**config.mk**
```make
export PLATFORM = asap7
export DESIGN_NAME = seq_div_16x8
export DESIGN_NICKNAME = d
export VERILOG_FILES = /design/src/rtl/div_pkg.sv /design/src/rtl/div_step.sv /design/src/rtl/seq_div_16x8.sv
export SDC_FILE = /design/constraint.sdc
export NUM_CORES = 1
export LEC_CHECK = 0
export ABC_AREA = 1
export BUFFER_PORTS_ARGS = -buffer_cell BUFx2_ASAP7_75t_R
export CAP_MARGIN = 20
export CORE_MARGIN = 2
export CORE_UTILIZATION = 54
export CORNER = BC
export CTS_CLUSTER_SIZE = 12
export DETAILED_ROUTE_END_ITERATION = 10
export PLACE_DENSITY = 0.79
export SYNTH_ARGS = -nofsm -noshare
export SYNTH_HDL_FRONTEND = slang
export SYNTH_HIERARCHICAL = 1
export SYNTH_MINIMUM_KEEP_SIZE = 0
export SYNTH_SLANG_ARGS = --single-unit
```
**constraint.sdc**
```tcl
# times in ps, capacitances in fF
create_clock -name clk -period 250 [get_ports clk]
set_input_delay 25 -clock clk [delete_from_list [all_inputs] [get_ports clk]]
set_output_delay 25 -clock clk [all_outputs]
set_load 1 [all_outputs]
```
**src/rtl/div_pkg.sv**
```systemverilog
// rtl/div_pkg.sv - shared types and constants for the 16x8 sequential divider (APPROX_DIV_TRUNC_EN selects 6 iterations)
package div_pkg;

  localparam int DIV_DW = 8;

`ifdef APPROX_DIV_TRUNC_EN
  localparam int DIV_ITER = 6;
`else
  localparam int DIV_ITER = 8;
`endif

  localparam logic [DIV_DW-1:0] QUOT_ERR = 8'hFF;
  localparam logic [DIV_DW-1:0] REM_ERR  = 8'h00;

  typedef enum logic [1:0] {
    IDLE = 2'd0,
    CALC = 2'd1,
    DONE = 2'd2
  } div_state_e;

endpackage

```
**src/rtl/div_step.sv**
```systemverilog
// rtl/div_step.sv - one combinational restoring-division iteration
module div_step
  import div_pkg::*;
(
  input  logic [DIV_DW-1:0] pr,
  input  logic              dbit,
  input  logic [DIV_DW-1:0] divisor,
  output logic [DIV_DW-1:0] pr_next,
  output logic              qbit
);

  logic [DIV_DW:0] t;
  logic [DIV_DW:0] diff;

  // Shift the next dividend bit into the partial remainder and restore on underflow
  always_comb begin
    t       = {pr, dbit};
    diff    = t - {1'b0, divisor};
    qbit    = (t >= {1'b0, divisor});
    pr_next = qbit ? diff[DIV_DW-1:0] : t[DIV_DW-1:0];
  end

endmodule

```
**src/rtl/seq_div_16x8.sv**
```systemverilog
// rtl/seq_div_16x8.sv - sequential restoring divider 16/8 with valid/ready handshakes (APPROX_DIV_TRUNC_EN truncates to 6 quotient bits)
module seq_div_16x8
  import div_pkg::*;
#(
  parameter int DW = DIV_DW
) (
  input  logic            clk,
  input  logic            rst_n,
  input  logic            in_valid,
  output logic            in_ready,
  input  logic [2*DW-1:0] dividend,
  input  logic [DW-1:0]   divisor,
  output logic            out_valid,
  input  logic            out_ready,
  output logic [DW-1:0]   quot,
  output logic [DW-1:0]   rem,
  output logic            err
);

  localparam int CNT_W = $clog2(DIV_ITER);
  localparam logic [CNT_W-1:0] CNT_LAST = CNT_W'(DIV_ITER - 1);

  div_state_e state_q, state_d;

  logic [DW-1:0]    pr_q;
  logic [DW-1:0]    dvd_q;
  logic [DW-1:0]    dsr_q;
  logic [DW-1:0]    q_sh_q;
  logic [CNT_W-1:0] cnt_q;
  logic             err_pend_q;
  logic [DW-1:0]    quot_q;
  logic [DW-1:0]    rem_q;
  logic             err_q;

  logic [DW-1:0] pr_next;
  logic          qbit;
  logic [DW-1:0] q_next;
  logic [DW-1:0] q_final;
  logic          op_err;
  logic          last;

  assign quot = quot_q;
  assign rem  = rem_q;
  assign err  = err_q;

  assign op_err = (divisor == '0) || (dividend[2*DW-1:DW] >= divisor);
  // An erroneous operation spends a single cycle in CALC so its result shows one cycle after accept
  assign last   = err_pend_q || (cnt_q == CNT_LAST);
  assign q_next = {q_sh_q[DW-2:0], qbit};

`ifdef APPROX_DIV_TRUNC_EN
  assign q_final = {q_next[DIV_ITER-1:0], {(DW-DIV_ITER){1'b0}}};
`else
  assign q_final = q_next;
`endif

  div_step u_step (
    .pr      (pr_q),
    .dbit    (dvd_q[DW-1]),
    .divisor (dsr_q),
    .pr_next (pr_next),
    .qbit    (qbit)
  );

  // State register
  always_ff @(posedge clk) begin
    if (!rst_n) state_q <= IDLE;
    else        state_q <= state_d;
  end

  // Next-state logic and handshake decodes (pure state decodes, no input feed-through)
  always_comb begin
    state_d   = state_q;
    in_ready  = 1'b0;
    out_valid = 1'b0;
    case (state_q)
      IDLE: begin
        in_ready = 1'b1;
        if (in_valid) state_d = CALC;
      end
      CALC: begin
        if (last) state_d = DONE;
      end
      DONE: begin
        out_valid = 1'b1;
        if (out_ready) state_d = IDLE;
      end
      default: state_d = IDLE;
    endcase
  end

  // Operand capture, one quotient bit per CALC cycle, result load on the last iteration
  always_ff @(posedge clk) begin
    if (!rst_n) begin
      pr_q       <= '0;
      dvd_q      <= '0;
      dsr_q      <= '0;
      q_sh_q     <= '0;
      cnt_q      <= '0;
      err_pend_q <= 1'b0;
      quot_q     <= '0;
      rem_q      <= '0;
      err_q      <= 1'b0;
    end else begin
      case (state_q)
        IDLE: begin
          if (in_valid) begin
            pr_q       <= dividend[2*DW-1:DW];
            dvd_q      <= dividend[DW-1:0];
            dsr_q      <= divisor;
            q_sh_q     <= '0;
            cnt_q      <= '0;
            err_pend_q <= op_err;
          end
        end
        CALC: begin
          pr_q   <= pr_next;
          dvd_q  <= {dvd_q[DW-2:0], 1'b0};
          q_sh_q <= q_next;
          cnt_q  <= cnt_q + 1'b1;
          if (last) begin
            if (err_pend_q) begin
              quot_q <= QUOT_ERR;
              rem_q  <= REM_ERR;
              err_q  <= 1'b1;
            end else begin
              quot_q <= q_final;
              rem_q  <= pr_next;
              err_q  <= 1'b0;
            end
          end
        end
        default: ;
      endcase
    end
  end

endmodule

```
Yosys cells after proc, flatten, opt, wreduce, memory -nomap -nowiden --
Cells that the tools add are included.
Operators by class: add/subtract/negate cells 2, order comparisons 2, equality and inequality tests 6, mux-type cells 18, reductions and logical operators 9
Operator list (number):
- $mux 8 | 5
- $pmux 8 s2 | 2
- $pmux 7 s2 | 1
- $ge 9x8->1 | 1
- $ge 8x8->1 | 1
- $logic_not 8->1 | 1
- $sub 8x8->8 | 1
- $mux 7 | 1
- $mux 2 | 3
- $ne 2x2->1 const B | 3
- $pmux 2 s3 | 1
- $pmux 3 s2 | 1
- $reduce_and 2->1 | 3
- $add 3x1->3 const B | 1
- $eq 3x3->1 const B | 1
- $mux 1 | 3
- $mux 3 | 1
- $reduce_and 3->1 | 1
- $eq 2x1->1 const B | 1
- $eq 2x2->1 const B | 1
- $logic_not 2->1 | 1
- $logic_or 1x1->1 | 2
- $reduce_bool 2->1 | 1
Word-level totals: flip-flop bits (word level) 54, bits of input ports 28, output and inout bits 19, word-level logic and storage cells 47

Logic depth before layout (Yosys ltp) --
Gate-level depths: netlist (run 1).
depth in word-level cells 4, depth in mapped cells 15, gate-level depth less buffers 15

Modules after synthesis --
The synthesis (run 1) kept the hierarchy.
Modules (own cells, without submodules):
- seq_div_16x8 | instances 1, cells an instance 345, area each 40.591 sq um, sequential area each 15.746 sq um
- div_step | instances 1, cells an instance 122, area each 12.349 sq um, sequential area each 0.000 sq um

Worst setup path before layout (run 1) --
No wires, ideal clock.
kind reg-to-reg, start point register pr_q[3], end point register rem_q[4], in the netlist rem[4], setup time 15.1 ps, arrival time 228.3 ps, data required time 234.9 ps, path slack 6.6 ps, cell stages (with the launch flop) 14, buffers on the path 1, period minus slack after synthesis 243.4 ps, cells stage by stage DFFHQNx1 -> INVx1 -> XOR2x2 -> NOR2x2 -> AOI21x1 -> OAI21x1 -> NOR2x2 -> BUFx12f -> NAND2x1 -> OAI21x1 -> NAND2x1 -> INVx1 -> AND2x2 -> OA21x2
On the way: longest elaborated chain between the ends 3, elaborated cells between the ends (all ways) 4, those cells by class 1 x add/sub; 1 x order compare; 2 x mux
Ends and longest elaborated chain:
- start: declaration | RTL line seq_div_16x8.sv:25 | logic [DW-1:0] pr_q;
- start signal: assignment | RTL line seq_div_16x8.sv:108 | pr_q <= dividend[2*DW-1:DW];
- start signal: assignment | RTL line seq_div_16x8.sv:117 | pr_q <= pr_next;
- $sub 8x8->8 or $ge 9x8->1 (tied branches) | RTL line div_step.sv:18, div_step.sv:19
- $mux 8 * | RTL line div_step.sv:20 | pr_next = qbit ? diff[DIV_DW-1:0] : t[DIV_DW-1:0];
- named net pr_next[4] | RTL line seq_div_16x8.sv:35 | logic [DW-1:0] pr_next;
- $mux 8 * | RTL line seq_div_16x8.sv:122 | if (err_pend_q) begin
- end signal: assignment | RTL line seq_div_16x8.sv:128 | rem_q <= pr_next;
- end: declaration | RTL line seq_div_16x8.sv:32 | logic [DW-1:0] rem_q;
Mark *: on every way through the listed nets, which the timed path passes. The rest lies on a longest branch. A chain may end at the register's enable or synchronous reset.

Worst setup path after layout (run 1) --
start point register dsr_q[3], end point register rem_q[6], in the netlist rem[6]
On the way: longest elaborated chain between the ends 3, elaborated cells between the ends (all ways) 4, those cells by class 1 x add/sub; 1 x order compare; 2 x mux
Ends and longest elaborated chain:
- start: declaration | RTL line seq_div_16x8.sv:27 | logic [DW-1:0] dsr_q;
- start signal: assignment | RTL line seq_div_16x8.sv:110 | dsr_q <= divisor;
- $sub 8x8->8 or $ge 9x8->1 (tied branches) | RTL line div_step.sv:18, div_step.sv:19
- $mux 8 * | RTL line div_step.sv:20
- named net pr_next[6] | RTL line seq_div_16x8.sv:35
- $mux 8 * | RTL line seq_div_16x8.sv:122
Marks and branches as above.

==> impl_metrics.py, run 1 <==
metrics = {
    "run_status": {
        "outcome": "completed",
    },
    "timing": {
        "setup_viol": 0,
        "hold_viol": 0,
        "fin_crit_ps": 242.6,
        "fin_skew_ps": 5.384,
        "rsz0062_at_grt": "false",
        "setup_ws_ps": 7.432,
        "worst_pin_slew_ps": 108.8,
        "tns_ps": 0,
        "finalMaxSlewViolations": 0,
        "slew_headroom_pct": 66.01,
        "max_clock_freq_mhz": 4123,
        "fin_crit_sh_pct": 97.03,
    },
    "synth": {
        "synth_comb_area_leader": "compound AO/OA/AOI/OAI gates",
        "postSynthAreaPerCell_sq_um": 0.1134,
        "netlist_area_sq_um": 52.94,
        "yosysMostFrequentCell": "INVx1",
        "synth-compound-area-share_pct": 27.62,
        "synth_common_cells": "INVx1, NAND2x1, DFFHQNx1, OA21x2, NOR2x1",
        "synth.top_cell.area_share_pct": 29.74,
        "synthCells": 467,
        "netlist-cell-type-count": 28,
        "synth_xor_area_share_pct": 4.847,
        "yosysTopAreaCell": "DFFHQNx1",
        "async_flop_share_pct": 0,
        "ys_ff_latch": 54,
        "syn_nets": 496,
        "synth.area.top_cells": "DFFHQNx1, OA21x2, NAND2x1, NOR2x1, INVx1",
        "ys_warn_count": 33,
        "synth_simple_gate_area_share_pct": 25.97,
        "synth_flop_cell": "DFFHQNx1",
        "synthAdderAreaFrac_pct": 0.3856,
        "ys_seq_area_share_pct": 29.74,
    },
    "floorplan": {
        "die_area_sq_um": 193.2,
        "ioPinCount": 47,
        "initial_core_util_pct": 55.42,
        "die_h_microns": 13.90,
        "fp-row-count": 36,
        "core_sq_um": 95.53,
        "dieWidth_microns": 13.90,
    },
    "finish": {
        "fill_cells": 515,
        "area_growth_pct": 12.83,
        "stdcell_count": 602,
        "utilization_pct": 62.53,
        "final_net_count": 559,
        "multi_input_area_sq_um": 31.29,
        "final_layout_size_suffix_gt1_share_pct": 36.23,
        "final-seq-area_sq_um": 15.75,
        "antenna_cells": 0,
    },
    "routing": {
        "routed_wl_microns": 978,
        "viasPerCell": 6.140,
        "drc": 0,
        "drt_pass1_iterations": 4,
        "antenna_left": 0,
        "vias": 3696,
        "avgRoutedWirePerCell_microns": 1.625,
        "drtIter0Drc": 45,
    },
    "worst_setup_path": {
        "worstPathRequired_ps": 286,
        "endpoint_kind": "flop",
        "rrSetupSlack_ps": 7,
        "crit_type": "flop to flop",
        "worstSetupStartpoint": "dsr_q[3]",
        "critPathCapture": "rem[6]",
        "r2r-start": "dsr_q[3]",
        "reg2regPathDepth": 12,
        "start_kind": "flop",
        "worstPathArrival_ps": 279,
        "crit_fanout": 7,
        "r2r-end": "rem[6]",
    },
    "cts": {
        "root_buffer": "BUFx2",
        "cts_made_buffers": 5,
        "clk_latency_ps": 45,
        "tritoncts": "built",
        "htree_levels": 2,
        "hold_buffers": 0,
        "clk_pin_slew_ps": 39,
        "clkSinkCount": 54,
        "clock_path_buffers": 2,
    },
    "place": {
        "dp.cells": 588,
        "gp_congestion": 0.5592,
        "dp_hpwl_microns": 783.1,
        "io_buffer_count": 46,
        "dp_slack_ps": -0.6958,
    },
    "flow_run": {
        "drv.max_cap_violation_count": 0,
    },
    "grt": {
        "grt_start_max_net_pins": 40,
        "grt_pass1_wl_microns": 1619,
        "grt_pass1_vias": 3468,
        "gr-usage-all-layers_pct": 6.199,
        "overflow": 0,
    },
    "power_and_ir_drop": {
        "leakage_nw": 37.50,
        "ir_worst_vdd_v": 0.004827,
        "powerDensity_nw_per_um2": 15910,
    },
    "min_path": {
        "hp-class": "input port to flop",
    },
}
## cell usage in the layout, fill, tap and decap left out, types with 5 or more instances in the layout
cell      instances
BUFx2            51
INVx2             7
NOR2x1           53
XOR2x2           11
OA21x2           54
OAI21x1          27
BUFx3            26
AO21x1           29
INVx1            83
XNOR2x2           5
NOR2x2            5
AND2x2           22
NAND2x1          55
DFFHQNx1         54
AOI21x1          26
## final cells by class
type | instances | share of cell area [%]
Multi-Input combinational cell | 303 | 52.38
Inverter | 93 | 7.176
Clock buffer | 5 | 0.6102
Sequential cell | 54 | 26.36
Tap cell | 72 | 3.515
Timing Repair Buffer | 73 | 9.666
Clock inverter | 2 | 0.2929
## worst min-delay path by stage
| stage | to | startpoint | depth (start not counted) | slack (ps) |
|---|---|---|---|---|
| detailed placement | dvd_q[4] | dvd_q[4] | 2 | 45 |
| finish | dvd_q[3] | dividend[3] | 4 | 3 |
| CTS | dvd_q[0] | dividend[0] | 3 | 4 |
| global route | dvd_q[4] | dividend[4] | 4 | 2 |
| global placement | dvd_q[5] | dvd_q[5] | 2 | 45 |
| floorplan | err_pend_q | divisor[3] | 3 | 37 |
## report_power, final
group / internal, mW / switching (mW)
Combinational: 0.191 / 0.251
Sequential: 0.353 / 0.0123
Clock: 0.0340 / 0.109
## repair_timing
item                       in CTS  in global routing
resized for setup               0                  6
setup buffers                   3                  3
setup endpoints to repair       2                  9
pin swaps                       1                  4
cloned                          1                  0
## worst max-delay path: stages (launching register included)
cell and delay, ps:
DFFHQNx1 39, INVx1 14, XOR2x2 28, NOR2x2 16
AOI21x1 11, OAI21x1 22, NOR2x2 22, BUFx3 19
OAI21x1 9, NAND2x1 7, INVx1 13, AND2x2 17
OA21x2 14
## per-stage QoR
stage,total power [mW],hold WS [ps],area [sq um]
after floorplan,0.7503,36.95,52.94
after global placement,0.7920,44.88,58.39
after detailed placement,0.7964,45.11,58.39
after CTS,0.9435,3.689,59.28
after global routing,0.9808,2.424,59.73
final,0.9503,3.224,59.73
## sequential cells by signal, summed over array words and instances, names as in the netlist
register	count
state_q	2
err_pend_q	1
q_sh_q	7
rem	8
dsr_q	8
dvd_q	8
err	1
cnt_q	3
quot	8
pr_q	8
## metal layers
metal	wire, microns	track usage, %	share of wire, %
M7	0	0	0
M6	0	0	0
M5	19	1.081	1.9
M4	94	2.071	9.6
M3	455	11.88	47
M2	408	15.05	42
## cells by family after synthesis
group                      Yosys count
adders and majority gates            1
AOI/OAI and AO/OA                  139
xor gates and xnor gates            16
buffers and inverters              111
DFF                                 54
and+or+nand+nor                    146
(Power assumes the default switching activity.)
==> inputs of run 2 (changes only) <==
--- a/config.mk
+++ b/config.mk
@@ -8,6 +8,7 @@
 export ABC_AREA = 1
 export BUFFER_PORTS_ARGS = -buffer_cell BUFx2_ASAP7_75t_R
 export CAP_MARGIN = 20
+export CORE_ASPECT_RATIO = 0.8
 export CORE_MARGIN = 2
 export CORE_UTILIZATION = 54
 export CORNER = BC
==> run 2 against run 1 <==
  * Worst hold slack better by 0.37 ps
  * Non-clock buffer count decreased by 5
  * Clock-buffer cell count up 2
  * Clock power increased by 50%
  * Sequential cell count is the same
  * Sequential power hardly changed
  * Global-route usage up 0.32 points
  * Via count is 1.0% higher
  * Sequential share of layout area increased by 0.052 points
  * Setup slack better by 2.1 ps
  * Fmax is 0.87% higher
  * Largest cell class unchanged
  * Largest power group unchanged
==> impl_metrics.py, run 2 (synthesized netlist as in run 1, its figures left out) <==
metrics = {
    "run_status": {
        "outcome": "completed",
    },
    "finish": {
        "final_net_count": 554,
        "final_layout_size_suffix_gt1_share_pct": 34.98,
        "fill_cells": 551,
        "area_growth_pct": 12.61,
        "layout_common_cells": "INVx1, NAND2x1, OA21x2, DFFHQNx1, NOR2x1",
        "multi_input_area_sq_um": 31.29,
        "final_common_cell": "INVx1",
        "antenna_cells": 0,
        "stdcell_count": 590,
        "final-seq-area_sq_um": 15.75,
    },
    "worst_setup_path": {
        "worstPathRequired_ps": 287,
        "endpoint_kind": "flop",
        "crit_fanout": 6,
        "start_kind": "flop",
        "crit_type": "flop to flop",
        "worstPathArrival_ps": 278,
    },
    "floorplan": {
        "die_area_sq_um": 193.7,
        "fp-row-count": 32,
        "die_h_microns": 12.86,
        "ioPinCount": 47,
        "initial_core_util_pct": 55.62,
        "dieWidth_microns": 15.07,
        "core_sq_um": 95.18,
    },
    "cts": {
        "htree_levels": 2,
        "root_buffer": "BUFx4",
        "cts_made_buffers": 5,
        "clk_pin_slew_ps": 24,
        "clkSinkCount": 54,
        "tritoncts": "built",
        "clk_latency_ps": 45,
        "clock_path_buffers": 2,
    },
    "timing": {
        "fin_crit_ps": 240.5,
        "worst_pin_slew_ps": 107.3,
        "max_clock_freq_mhz": 4159,
        "rsz0062_at_grt": "false",
        "setup_ws_ps": 9.531,
        "hold_viol": 0,
        "finalMaxSlewViolations": 0,
        "slew_headroom_pct": 66.46,
        "fin_crit_sh_pct": 96.19,
        "setup_viol": 0,
        "timing.hold.ws_ps": 3.596,
        "fin_skew_ps": 3.279,
    },
    "grt": {
        "gr-usage-all-layers_pct": 6.518,
        "m3_usage_pct": 12.20,
        "grt_pass1_vias": 3467,
        "grt_util_m4_pct": 2.560,
        "grt.busiest_layer": "M2",
        "grt_start_max_net_pins": 40,
        "grt_pass1_wl_microns": 1672,
        "overflow": 0,
        "use_m2_pct": 15.76,
    },
    "place": {
        "dp_hpwl_microns": 804.1,
        "dp.cells": 578,
        "dp_slack_ps": -1.077,
        "io_buffer_count": 46,
        "gp_congestion": 0.5647,
    },
    "routing": {
        "vias": 3733,
        "routed_wl_microns": 1029,
        "avgRoutedWirePerCell_microns": 1.744,
        "viasPerCell": 6.327,
        "drc": 0,
        "drtIter0Drc": 82,
        "drt_pass1_iterations": 2,
        "antenna_left": 0,
    },
    "power_and_ir_drop": {
        "ir_worst_vdd_v": 0.009194,
        "leakage_nw": 37.75,
        "powerDensity_nw_per_um2": 17040,
    },
    "flow_run": {
        "drv.max_cap_violation_count": 0,
    },
    "min_path": {
        "hp-class": "input port to flop",
    },
}
[run 2: per-layer routing]
metal	wire length (microns)	share of wire [%]
M3	466	45
M6	0	0
M2	429	42
M5	23	2.2
M7	0	0
M4	110	11
[run 2: power breakdown]
group          switching, mW  internal (mW)  total, mW
Clock                  0.107          0.109      0.215
Combinational          0.250          0.186      0.436
Sequential            0.0119          0.352      0.364
Total                  0.368          0.648       1.02
[run 2: final timing paths]
kind / startpoint / end / depth (start not counted) / slack [ps]
setup / recovery: dsr_q[2] / rem[4] / 13 / 10
hold / removal: dividend[0] / dvd_q[0] / 3 / 4
setup reg to reg: dsr_q[2] / rem[4] / 13 / 10
hold reg to reg: dvd_q[3] / dvd_q[3] / 2 / 46
[run 2: worst max-delay path, cell delays in order, from the launching register on]
cell      delay, ps
DFFHQNx1         38
INVx1            14
INVx1            15
NOR2x1           16
OAI21x1          14
AOI21x1          10
OAI21x1          21
NOR2x2           22
BUFx3            20
OAI21x1          10
NAND2x1           7
INVx1            11
AND2x2           17
OA21x2           15
[run 2: stage by stage]
stage                     setup TNS, ps  area, sq um  power (mW)  utilization (%)
final                                 0        59.62       1.016            62.64
after CTS                             0        59.19       1.002            62.19
after floorplan                       0        52.94      0.7503                -
after global placement                0        58.10      0.7928            61.04
after global routing                  0        59.62       1.046            62.64
after detailed placement         -1.077        58.10      0.7967            61.04
[run 2: area by class of cell]
cell class                 instances  area share, %
sequential                        54          26.41
clock buffer                       7          1.712
multi-input combinational        303          52.48
clock inverter                     1         0.1223
timing repair buffer              68          9.049
inverter                          93          7.092
tap                               64          3.130
[run 2: what timing repair did]
item	4_1_cts	5_1_grt
endpoints found under the setup margin	0	16
setup buffers	0	3
resized for setup	0	2
endpoints found under the hold margin	0	0
hold buffers	0	0
